**src/rtl/fp_pkg.sv**
```systemverilog
// Shared widths, constants and the FIFO entry layout for the FP adder output stage.
package fp_pkg;

    localparam int unsigned EXP_W  = 8;
    localparam int unsigned MANT_W = 24;
    localparam int unsigned WORD_W = 32;
    localparam int unsigned FLAG_W = 3;

    localparam logic [EXP_W-1:0]  EXP_MAX        = 8'hFF;
    localparam logic [WORD_W-1:0] POS_ZERO       = 32'h0;
    localparam logic [30:0]       MAX_FINITE_MAG = 31'h7F7F_FFFF;

    localparam int unsigned ZERO = 0;
    localparam int unsigned OVF  = 1;
    localparam int unsigned UNF  = 2;

    typedef struct packed {
        logic [FLAG_W-1:0] flags;
        logic [WORD_W-1:0] word;
    } pack_entry_t;

endpackage

```
**src/rtl/fp_pack_fifo.sv**
```systemverilog
// Generic DEPTH x W synchronous FIFO with valid/ready on both sides.
module fp_pack_fifo #(
    parameter int unsigned DEPTH = 2,
    parameter int unsigned W     = 35
) (
    input  logic         clk,
    input  logic         rst,
    input  logic         push_valid,
    output logic         push_ready,
    input  logic [W-1:0] push_data,
    output logic         pop_valid,
    input  logic         pop_ready,
    output logic [W-1:0] pop_data
);

    localparam int unsigned PTR_W = (DEPTH > 1) ? $clog2(DEPTH) : 1;
    localparam int unsigned CNT_W = $clog2(DEPTH) + 1;
    localparam logic [CNT_W-1:0] FULL_CNT = CNT_W'(DEPTH);

    logic [W-1:0]     mem [DEPTH];
    logic [PTR_W-1:0] wr_ptr;
    logic [PTR_W-1:0] rd_ptr;
    logic [CNT_W-1:0] count;
    logic             push;
    logic             pop;

    // Ready depends only on reset and occupancy, never on pop_ready.
    assign push_ready = rst && (count < FULL_CNT);
    assign pop_valid  = (count != '0);
    assign pop_data   = mem[rd_ptr];
    assign push       = push_valid && push_ready;
    assign pop        = pop_valid && pop_ready;

    // Storage is cleared on reset so the head reads zero afterwards.
    always_ff @(posedge clk) begin
        if (!rst) begin
            for (int unsigned i = 0; i < DEPTH; i++) begin
                mem[i] <= '0;
            end
            wr_ptr <= '0;
            rd_ptr <= '0;
            count  <= '0;
        end else begin
            if (push) begin
                mem[wr_ptr] <= push_data;
                wr_ptr      <= wr_ptr + PTR_W'(1);
            end
            if (pop) begin
                rd_ptr <= rd_ptr + PTR_W'(1);
            end
            count <= count + CNT_W'(push) - CNT_W'(pop);
        end
    end

endmodule

```
**src/rtl/fp_result_packer.sv**
```systemverilog
// Packs unpacked adder results into IEEE-754 single words and buffers them.
// Build option: FP_PACK_SATURATE_EN saturates overflow to the largest finite value.
module fp_result_packer
    import fp_pkg::*;
#(
    parameter int unsigned DEPTH = 2
) (
    input  logic              clk,
    input  logic              rst,
    input  logic              in_valid,
    output logic              in_ready,
    input  logic              s_in,
    input  logic [EXP_W-1:0]  exp_in,
    input  logic [MANT_W-1:0] mant_in,
    output logic              out_valid,
    input  logic              out_ready,
    output logic [WORD_W-1:0] result,
    output logic              flag_zero,
    output logic              flag_ovf,
    output logic              flag_unf
);

    pack_entry_t packed_in;
    pack_entry_t head;

    // Classification in priority order: zero, overflow, unnormalized, normal.
    always_comb begin
        packed_in.word  = POS_ZERO;
        packed_in.flags = '0;
        if (mant_in == '0) begin
            packed_in.flags[ZERO] = 1'b1;
        end else if (exp_in == EXP_MAX) begin
`ifdef FP_PACK_SATURATE_EN
            packed_in.word = {s_in, MAX_FINITE_MAG};
`else
            packed_in.word = {s_in, EXP_MAX, {(MANT_W-1){1'b0}}};
`endif
            packed_in.flags[OVF] = 1'b1;
        end else if (!mant_in[MANT_W-1]) begin
            packed_in.word       = {s_in, {(WORD_W-1){1'b0}}};
            packed_in.flags[UNF] = 1'b1;
        end else begin
            packed_in.word = {s_in, exp_in, mant_in[MANT_W-2:0]};
        end
    end

    fp_pack_fifo #(
        .DEPTH (DEPTH),
        .W     ($bits(pack_entry_t))
    ) u_fifo (
        .clk        (clk),
        .rst        (rst),
        .push_valid (in_valid),
        .push_ready (in_ready),
        .push_data  (packed_in),
        .pop_valid  (out_valid),
        .pop_ready  (out_ready),
        .pop_data   (head)
    );

    assign result    = head.word;
    assign flag_zero = head.flags[ZERO];
    assign flag_ovf  = head.flags[OVF];
    assign flag_unf  = head.flags[UNF];

endmodule

```
**config.mk**
```make
export PLATFORM = asap7
export DESIGN_NAME = fp_result_packer
export DESIGN_NICKNAME = d
export VERILOG_FILES = /design/src/rtl/fp_pkg.sv /design/src/rtl/fp_pack_fifo.sv /design/src/rtl/fp_result_packer.sv
export SDC_FILE = /design/constraint.sdc
export NUM_CORES = 1
export LEC_CHECK = 0
export BUFFER_PORTS_ARGS = -buffer_cell BUFx4_ASAP7_75t_R
export CAP_MARGIN = 10
export CORE_AREA = 1.2 1.2 10.3 10.5
export CORNER = BC
export DETAILED_ROUTE_END_ITERATION = 8
export DIE_AREA = 0 0 11.5 11.7
export PLACE_DENSITY = 0.85
export SYNTH_ARGS = -nofsm -noshare
export SYNTH_HDL_FRONTEND = slang
export SYNTH_SLANG_ARGS = --single-unit
export TNS_END_PERCENT = 30
```
**constraint.sdc**
```tcl
# times in ps, capacitances in fF
create_clock -name clk -period 380 [get_ports clk]
set_input_delay 76 -clock clk [delete_from_list [all_inputs] [get_ports clk]]
set_output_delay 76 -clock clk [all_outputs]
set_load 1 [all_outputs]
```
==> results of run 1 <==
cell type report:
type / count / area share
multi-input combinational: 200 / 0.359
clock inverter: 3 / 0.00482
inverter: 72 / 0.0547
clock buffer: 13 / 0.0291
sequential: 75 / 0.380
tap: 66 / 0.0335
timing repair buffer: 78 / 0.138
logic make-up after synthesis:
logic type | count (synthesis)
AND/OR/NAND/NOR | 85
buffers and inverters | 104
AO/OA/AOI/OAI | 114
XOR/XNOR | 1
flip-flops | 75
power groups by stage:
stage	Sequential [mW]	Clock, mW	Combinational, mW
floorplan	0.334	0	0.0787
global placement	0.338	0	0.123
detailed placement	0.338	0	0.124
CTS	0.326	0.227	0.124
global route	0.327	0.236	0.130
finish	0.326	0.227	0.124
worst max-delay path by stage:
stage,to,slack (ps)
floorplan,u_fifo.mem[1][25],169
detailed placement,in_ready,115
global route,result[1],60
CTS,result[1],72
global placement,in_ready,115
finish,result[1],70
flip-flops by register name, summed over array words and instances, names as in the netlist, named ones only:
name / flops
u_fifo.count: 2
u_fifo.mem: 70
u_fifo.rd_ptr: 1
u_fifo.wr_ptr: 1
metrics by stage:
| step | setup slack (ps) | std cells | util |
|---|---|---|---|
| 3_5_place_dp | 115 | 491 | 0.692 |
| 4_1_cts | 72.2 | 507 | 0.716 |
| 5_1_grt | 60.4 | 507 | 0.716 |
| 3_3_place_gp | 115 | 491 | 0.692 |
| 2_1_floorplan | 169 | 379 | - |
| 6_report | 69.6 | 507 | 0.716 |
placed cells by master (no fill, tap or decap), drive strengths merged:
cell type	instances
AND2	6
AND3	22
AND4	2
AO21	2
AO32	68
AOI21	2
BUF	91
DFFHQN	75
INV	75
NAND2	40
NOR2	5
OA21	39
OAI21	3
OR3	4
OR4	3
OR5	3
XNOR2	1
Yosys cell counts (3+ instances only):
cell type / number
OR5x1: 3
BUFx6f: 6
NAND2x1: 40
AND3x1: 21
AND2x2: 4
NOR2x1: 5
OA21x2: 39
DFFHQNx1: 75
AO32x1: 68
OR3x1: 3
OAI21x1: 3
BUFx2: 24
INVx1: 72
OR4x1: 3
metal layers:
| layer | global-route usage | part of all wire |
|---|---|---|
| M3 | 0.167 | 0.49 |
| M7 | 0 | 0 |
| M6 | 0 | 0 |
| M4 | 0.0260 | 0.10 |
| M5 | 0.0405 | 0.058 |
| M2 | 0.192 | 0.35 |
==> run_results.csv, run 1 <==
group,metric,value,unit
status,status,"complete, no violations",
route,ant_nets,0,
route,dr_wl_m3,466,µm
layout,fillCellCount,402,
power_and_ir_drop,power,677,µW
timing,hold-worst-slack,43.3,ps
worst_setup_path,critical_path_buf_inv_count,2,
layout,drive_above_1_share,0.324,
worst_setup_path,path_delay_family,"flip-flops",
grt,grt_pass1_vias,3511,
timing,hold_viol,0,
route,wl_m2,333,µm
floorplanning,io_pins,74,
placed_design,portBuffers,73,
power_and_ir_drop,sw_frac_of_total,0.257,
synth,yosys_warnings,1,
timing,fmax,3.22,GHz
hold_path,whs_endpoint,"u_fifo.mem[0][12]",
grt,grt_max_degree,76,
cts,cts.sinks,75,
synth,yosysSeqAreaShare,0.451,
cts,path_clk_slew,32,ps
worst_setup_path,crit_cells,4,
synth,syn_area,48.5,µm²
synth,synth_compound_area_frac,0.261,
grt,grt_util_all_layers,0.0867,
worst_setup_path,rrSetupSlack,163,ps
synth,synth.largest_area_cell,"DFFHQNx1",
layout,final_nets,473,
synth,synth_xor_area_frac,0.00331,
cts,cts_resized,0,
cts,postCtsSetupBuffers,0,
power_and_ir_drop,power_frac_comb,0.183,
layout,multiInputGateArea,20.7,µm²
worst_setup_path,critPathLaunchType,"flop",
timing,fin_skew,3.60,ps
synth,synth_nets,416,
floorplanning,row_count,33,
synth,ys_seq_elements,75,
power_and_ir_drop,power_leakage,36.4,nW
layout,n_antenna_cell,0,
layout,finalInstanceArea,57.5,µm²
placed_design,dp_hpwl,657,µm
timing,rsz0062_at_grt,"no",
timing,period_share,0.817,
timing,slew_headroom,0.586,
synth,ys.flop_type,"DFFHQNx1",
timing,finalMaxSlewViolations,0,
power_and_ir_drop,p_sw,174,µW
worst_setup_path,worst-path-max-fanout,29,
floorplanning,initial_core_util,0.604,
synth,synth_cells,379,
cts,cts_tree,"built",
cts,cts_made_buffers,9,
layout,seq_area,21.9,µm²
grt,grt_overflow,0,
route,num_vias,3626,
floorplanning,die_w,11.5,µm
floorplanning,die_h,11.7,µm
worst_setup_path,required,304,ps
floorplanning,dieArea,135,µm²
placed_design,place.gp.congestion,0.550,
hold_path,min_path_cells,2,
power_and_ir_drop,p_int,503,µW
route,firstDrtPassIters,4,
power_and_ir_drop,power_frac_seq,0.482,
timing,finalSetupTns,0,ps
synth,ys_types,22,
power_and_ir_drop,peakVddDrop,0.00306,V
hold_path,min_from,"mant_in[12]",
cts,clk_latency,47,ps
synth,synthSimpleGateAreaFrac,0.162,
worst_setup_path,arrival,234,ps
synth,synth_top_area_share,0.451,
flow_run,maxCapViolCount,0,
synth,async_flop_share,0,
route,drt-wirelength-per-cell,1.87,µm
synth,yosys-top-cells-area,"DFFHQNx1, AO32x1, OA21x2",
worst_setup_path,path_cells,"BUFx3 > NAND2x1 > OA21x2 > BUFx4",
power_and_ir_drop,power_density,11800,nW/µm²
cts,hold_buffers,0,
cts,cts_root_buffer,"BUFx2",
placed_design,dpl-instance-area,55.6,µm²
route,drc,0,
timing,finalSetupViolations,0,
route,wl,950,µm
power_and_ir_drop,p_clk_frac,0.335,
route,viasPerCell,7.15,
worst_setup_path,timing.rr.start,"u_fifo.count[1]",
timing,fin_crit,310,ps
layout,areaGrowthSynthToFinish,18.6,%
worst_setup_path,worst_r2r_path_depth,4,
timing,tightest_slew,132,ps
synth,synth_comb_area_leader,"compound AO/OA/AOI/OAI gates",
hold_path,holdCritPathClass,"in2reg",
route,wl_m4,96,µm
synth,syn_area_per_cell,0.128,µm²
worst_setup_path,cpPeakStageDelay,88,ps
floorplanning,coreArea,80.4,µm²
cts,htree_levels,3,
synth,synth-adder-area-share,0,
route,drtIter0Drc,135,
cts,cts_buffer_depth,2,
worst_setup_path,r2r-end,"u_fifo.mem[1][13]",
grt,grt_pass1_wl,1550,µm
worst_setup_path,endpoint_kind,"output pin",
worst_setup_path,path_class,"reg2out",
worst_setup_path,cp_slowest_cell,"DFFHQNx2",
Power figures use the tool's default switching activity.
==> run 2: changes to the inputs <==
- CORE_AREA: 1.2 1.2 10.3 10.5 -> 1.2 1.2 11.2 11.4
- DIE_AREA: 0 0 11.5 11.7 -> 0 0 12.4 12.6
- PLACE_DENSITY: 0.85 -> 0.75
- clock period: 380 -> 278 ps (I/O delays scaled with it)
==> run_results.csv, run 2 (synthesis gave the netlist of run 1 again) <==
group,metric,value,unit
timing,fin_crit,266,ps
power_and_ir_drop,peakVddDrop,0.00421,V
timing,slew_headroom,0.555,
floorplanning,io_pins,74,
layout,fillCellCount,559,
route,firstDrtPassIters,4,
timing,tightest_slew,143,ps
layout,largest_reg_flops,70,
power_and_ir_drop,power_frac_comb,0.198,
worst_setup_path,r2r-end,"u_fifo.mem[1][21]",
worst_setup_path,worst_r2r_path_depth,4,
hold_path,whs_endpoint,"u_fifo.mem[1][10]",
power_and_ir_drop,p_int,643,µW
timing,rsz0062_at_grt,"no",
hold_path,holdCritPathClass,"in2reg",
cts,cts_resized,0,
hold_path,min_from,"mant_in[10]",
placed_design,dp_hpwl,661,µm
cts,cts_root_buffer,"BUFx2",
timing,period_share,0.957,
worst_setup_path,worst-path-max-fanout,16,
cts,cts_made_buffers,9,
layout,final_nets,476,
floorplanning,die_h,12.6,µm
timing,finalMaxSlewViolations,0,
layout,drive_above_1_share,0.329,
layout,areaGrowthSynthToFinish,19.0,%
route,wl,956,µm
worst_setup_path,endpoint_kind,"output pin",
worst_setup_path,rrSetupSlack,58,ps
worst_setup_path,path_class,"reg2out",
grt,grt_pass1_vias,3402,
grt,grt_max_degree,76,
layout,reg_top3,"u_fifo.mem (70), u_fifo.count (2)",
layout,final_cell_count_no_fill,518,
placed_design,portBuffers,73,
route,num_vias,3620,
worst_setup_path,required,222,ps
cts,clk_latency,47,ps
power_and_ir_drop,power_leakage,36.6,nW
floorplanning,dieArea,156,µm²
flow_run,maxCapViolCount,0,
floorplanning,row_count,37,
power_and_ir_drop,power_density,15100,nW/µm²
cts,cts_buffer_depth,2,
placed_design,place.gp.congestion,0.522,
hold_path,min_path_cells,2,
power_and_ir_drop,p_clk_frac,0.293,
timing,fmax,3.76,GHz
route,drt-wirelength-per-cell,1.85,µm
timing,finalSetupViolations,0,
placed_design,placedCellCount,502,
power_and_ir_drop,sw_frac_of_total,0.262,
grt,grt_overflow,0,
cts,cts_tree,"built",
grt,grt_pass1_wl,1580,µm
power_and_ir_drop,power_frac_seq,0.509,
layout,n_antenna_cell,0,
power_and_ir_drop,p_sw,229,µW
route,ant_nets,0,
layout,final_cell_mix,"DFFHQNx1, BUFx4, INVx1, AO32x1, NAND2x1",
worst_setup_path,timing.rr.start,"u_fifo.count[1]",
timing,hold-worst-slack,24.6,ps
floorplanning,die_w,12.4,µm
worst_setup_path,arrival,211,ps
cts,path_clk_slew,28,ps
timing,finalSetupTns,0,ps
grt,grt_util_all_layers,0.0770,
cts,postCtsSetupBuffers,0,
layout,regMostFlops,"u_fifo.mem",
floorplanning,initial_core_util,0.489,
layout,final_common_cell,"DFFHQNx1",
cts,htree_levels,3,
cts,hold_buffers,0,
cts,cts.sinks,75,
route,viasPerCell,6.99,
timing,fin_skew,4.28,ps
timing,hold_viol,0,
floorplanning,coreArea,99.3,µm²
worst_setup_path,critPathLaunchType,"flop",
route,drtIter0Drc,171,
status,status,"complete, no violations",
route,drc,0,
==> run 2: critical path, stage by stage (launching register included) <==
cell      delay (ps)
DFFHQNx2          71
BUFx3             35
NAND2x1           15
OA21x2            17
BUFx4             17
==> run 2: worst max path at each step <==
| stage | from | to | slack [ps] | cells after the start |
|---|---|---|---|---|
| after global placement | in_valid | u_fifo.mem[1][18] | 49 | 5 |
| after floorplan | mant_in[9] | u_fifo.mem[1][25] | 87 | 5 |
| after detailed placement | mant_in[9] | u_fifo.mem[1][30] | 48 | 5 |
| after CTS | flop | result[31] | 13 | 4 |
| after global routing | flop | result[31] | 5 | 4 |
| final | flop | result[31] | 12 | 4 |
==> run 2: layer usage <==
metal  track usage  up-vias  wire, µm
M1               -     1451         -
M2           0.173     1897       355
M3           0.148      224       459
M4          0.0268       48        98
M5          0.0301        0        43
M6               0        0         0
M7               0        -         0
==> run 2: through the flow <==
stage	setup WS [ps]	total power, mW	cell area [µm²]	utilization
CTS	12.7	0.875	57.7	0.582
detailed placement	47.9	0.634	56.2	0.566
floorplan	87.3	0.564	48.5	-
finish	11.8	0.872	57.7	0.582
global placement	49.2	0.633	56.2	0.566
global route	4.66	0.898	57.7	0.582
==> run 2: cell type report <==
type	count	area, µm²	share of cell area
timing repair buffer	81	8.33	0.144
multi-input combinational	200	20.7	0.358
inverter	72	3.15	0.0546
clock inverter	3	0.219	0.00379
sequential	75	21.9	0.379
clock buffer	13	1.31	0.0227
tap	74	2.16	0.0374
==> run 2: power by group through the flow <==
| stage | combinational, mW | sequential [mW] | clock (mW) |
|---|---|---|---|
| 3_3_place_gp | 0.173 | 0.460 | 0 |
| 3_5_place_dp | 0.174 | 0.460 | 0 |
| 4_1_cts | 0.175 | 0.444 | 0.257 |
| 5_1_grt | 0.182 | 0.445 | 0.271 |
| 2_1_floorplan | 0.108 | 0.456 | 0 |
| 6_report | 0.173 | 0.444 | 0.255 |
==> run 3: changes to the inputs <==
- ABC_AREA: unset -> 1
- CORE_AREA: 1.2 1.2 11.2 11.4 -> 1.2 1.2 12.1 12.3
- DIE_AREA: 0 0 12.4 12.6 -> 0 0 13.3 13.5
- PLACE_DENSITY: 0.75 -> 0.76
==> run_results.csv, run 3 <==
group,metric,value,unit
cts,cts_made_buffers,9,
floorplanning,die_h,13.5,µm
route,wl,1050,µm
hold_path,holdCritPathClass,"in2reg",
hold_path,min_path_cells,3,
cts,hold_buffers,0,
synth,async_flop_share,0,
power_and_ir_drop,peakVddDrop,0.00607,V
timing,hold-worst-slack,27.5,ps
grt,grt_pass1_wl,1720,µm
floorplanning,row_count,40,
worst_setup_path,critPathLaunchType,"flop",
floorplanning,dieArea,180,µm²
synth,ys.flop_type,"DFFHQNx1",
power_and_ir_drop,p_clk_frac,0.334,
placed_design,dpl-instance-area,68.1,µm²
power_and_ir_drop,p_sw,237,µW
synth,synth_top_area_share,0.362,
worst_setup_path,worst_r2r_path_depth,4,
worst_setup_path,path_class,"reg2out",
layout,final_nets,593,
floorplanning,io_pins,74,
synth,ys_top_cells_by_count,"INVx1, OAI21x1, DFFHQNx1, NAND2x1, NOR2x1",
timing,fin_crit,259,ps
route,drt-wirelength-per-cell,1.63,µm
power_and_ir_drop,sw_frac_of_total,0.266,
layout,fillCellCount,653,
cts,cts_buffer_depth,2,
synth,syn_area_per_cell,0.123,µm²
route,firstDrtPassIters,2,
cts,cts_root_buffer,"BUFx4",
layout,final_cell_mix,"INVx1, OAI21x1, BUFx4, NAND2x1, DFFHQNx1",
layout,areaGrowthSynthToFinish,15.8,%
power_and_ir_drop,power_leakage,45.3,nW
synth,yosys_warnings,1,
worst_setup_path,path_delay_family,"flip-flops",
synth,syn_area,60.4,µm²
layout,n_antenna_cell,0,
synth,synth_nets,529,
cts,htree_levels,3,
floorplanning,coreArea,117,µm²
route,num_vias,3905,
route,viasPerCell,6.09,
timing,hold_viol,0,
grt,grt_overflow,0,
worst_setup_path,path_cells,"BUFx6f > NOR2x1 > AO21x1 > BUFx4",
synth,ys_types,20,
cts,clk_latency,46,ps
placed_design,portBuffers,73,
worst_setup_path,worst-path-max-fanout,32,
timing,fin_skew,2.71,ps
floorplanning,initial_core_util,0.516,
placed_design,place.gp.congestion,0.515,
route,drc,0,
power_and_ir_drop,power_frac_comb,0.178,
route,drtIter0Drc,49,
timing,finalSetupViolations,0,
cts,path_clk_slew,17,ps
cts,cts_tree,"built",
timing,finalSetupTns,0,ps
floorplanning,die_w,13.3,µm
worst_setup_path,required,222,ps
flow_run,maxCapViolCount,0,
grt,grt_max_degree,36,
grt,grt_util_all_layers,0.0733,
synth,synth_cells,492,
synth,synth.largest_area_cell,"DFFHQNx1",
grt,grt_pass1_vias,3850,
layout,regMostFlops,"u_fifo.mem",
route,ant_nets,0,
synth,yosys-top-cells-area,"DFFHQNx1, OAI21x1, NAND2x1",
timing,fmax,3.87,GHz
layout,drive_above_1_share,0.269,
worst_setup_path,crit_cells,4,
placed_design,dp_hpwl,756,µm
timing,finalMaxSlewViolations,0,
worst_setup_path,arrival,203,ps
timing,rsz0062_at_grt,"no",
worst_setup_path,endpoint_kind,"output pin",
timing,tightest_slew,123,ps
worst_setup_path,cp_slowest_cell,"DFFHQNx2",
layout,finalInstanceArea,70.0,µm²
power_and_ir_drop,power_density,12700,nW/µm²
power_and_ir_drop,p_int,653,µW
cts,postCtsSetupBuffers,0,
worst_setup_path,critical_path_buf_inv_count,2,
layout,largest_reg_flops,70,
timing,slew_headroom,0.614,
synth,yosysSeqAreaShare,0.362,
worst_setup_path,cpPeakStageDelay,67,ps
cts,cts_resized,0,
cts,cts.sinks,75,
layout,final_util,0.597,
synth,ys_seq_elements,75,
timing,period_share,0.930,
power_and_ir_drop,power_frac_seq,0.489,
status,status,"complete, no violations",
layout,reg_top3,"u_fifo.mem (70), u_fifo.count (2)",
-- run 3: cell count changes in the layout (fill, tap and decap cells not counted), sizes merged, moves of 2 or more --
cell and delta:
NAND2 +75, OR3 -4, BUF +4, OR5 -3
AOI21 +3, NOR2 +46, AO21 +34, OAI21 +79
AO32 -68, AND4 -2, AND3 -17, OR4 -3
OA21 -35, INV +8
-- run 3: final timing paths --
check | start | end | slack, ps
setup / recovery | flop | result[8] | 19
hold / removal | s_in | u_fifo.mem[1][31] | 28
setup reg to reg | u_fifo.count[1] | u_fifo.mem[0][31] | 74
hold reg to reg | u_fifo.mem[0][24] | u_fifo.mem[0][24] | 47
-- run 3: final cells by class --
cell class | count | area, µm² | area share
Sequential cell | 75 | 21.9 | 0.313
Tap cell | 80 | 2.33 | 0.0333
Multi-Input combinational cell | 305 | 31.8 | 0.454
Clock buffer | 16 | 1.88 | 0.0269
Inverter | 83 | 3.65 | 0.0521
Timing Repair Buffer | 82 | 8.47 | 0.121
-- run 3: cell families (layout without fill, tap and decap cells) --
| logic type | Yosys count | count (layout) | share of synthesized area |
|---|---|---|---|
| and+or+nand+nor | 178 | 178 | 0.300 |
| buffers and inverters | 112 | 181 | 0.112 |
| DFF | 75 | 75 | 0.362 |
| AOI/OAI and AO/OA | 127 | 127 | 0.227 |
-- run 3: through the flow --
stage | setup slack, ps | std cells | total power [mW]
after global routing | 10.7 | 641 | 0.912
after CTS | 20.8 | 641 | 0.896
after detailed placement | 51.0 | 625 | 0.609
after global placement | 53.2 | 625 | 0.608
after floorplan | 76.5 | 492 | 0.565
final | 19.4 | 641 | 0.890
-- run 3: metal layers --
layer	vias to the layer above	wire, µm	track usage
M5	0	37	0.0222
M7	-	0	0
M3	155	487	0.143
M2	2078	441	0.165
M4	42	79	0.0289
M6	0	0	0
M1	1630	-	-
-- run 3: power by group through the flow --
stage | logic [mW] | registers (mW) | clock network (mW)
finish | 0.158 | 0.435 | 0.297
global route | 0.166 | 0.435 | 0.311
CTS | 0.160 | 0.435 | 0.301
detailed placement | 0.159 | 0.450 | 0
global placement | 0.158 | 0.450 | 0
floorplan | 0.118 | 0.448 | 0
-- run 3: worst reg2reg max path, delay by kind of cell, from the launching register on --
kind | cells | stage delay, ps
and+or+nand+nor | 2 | 52
buffers and inverters | 1 | 49
DFF | 1 | 53
AOI/OAI and AO/OA | 1 | 37
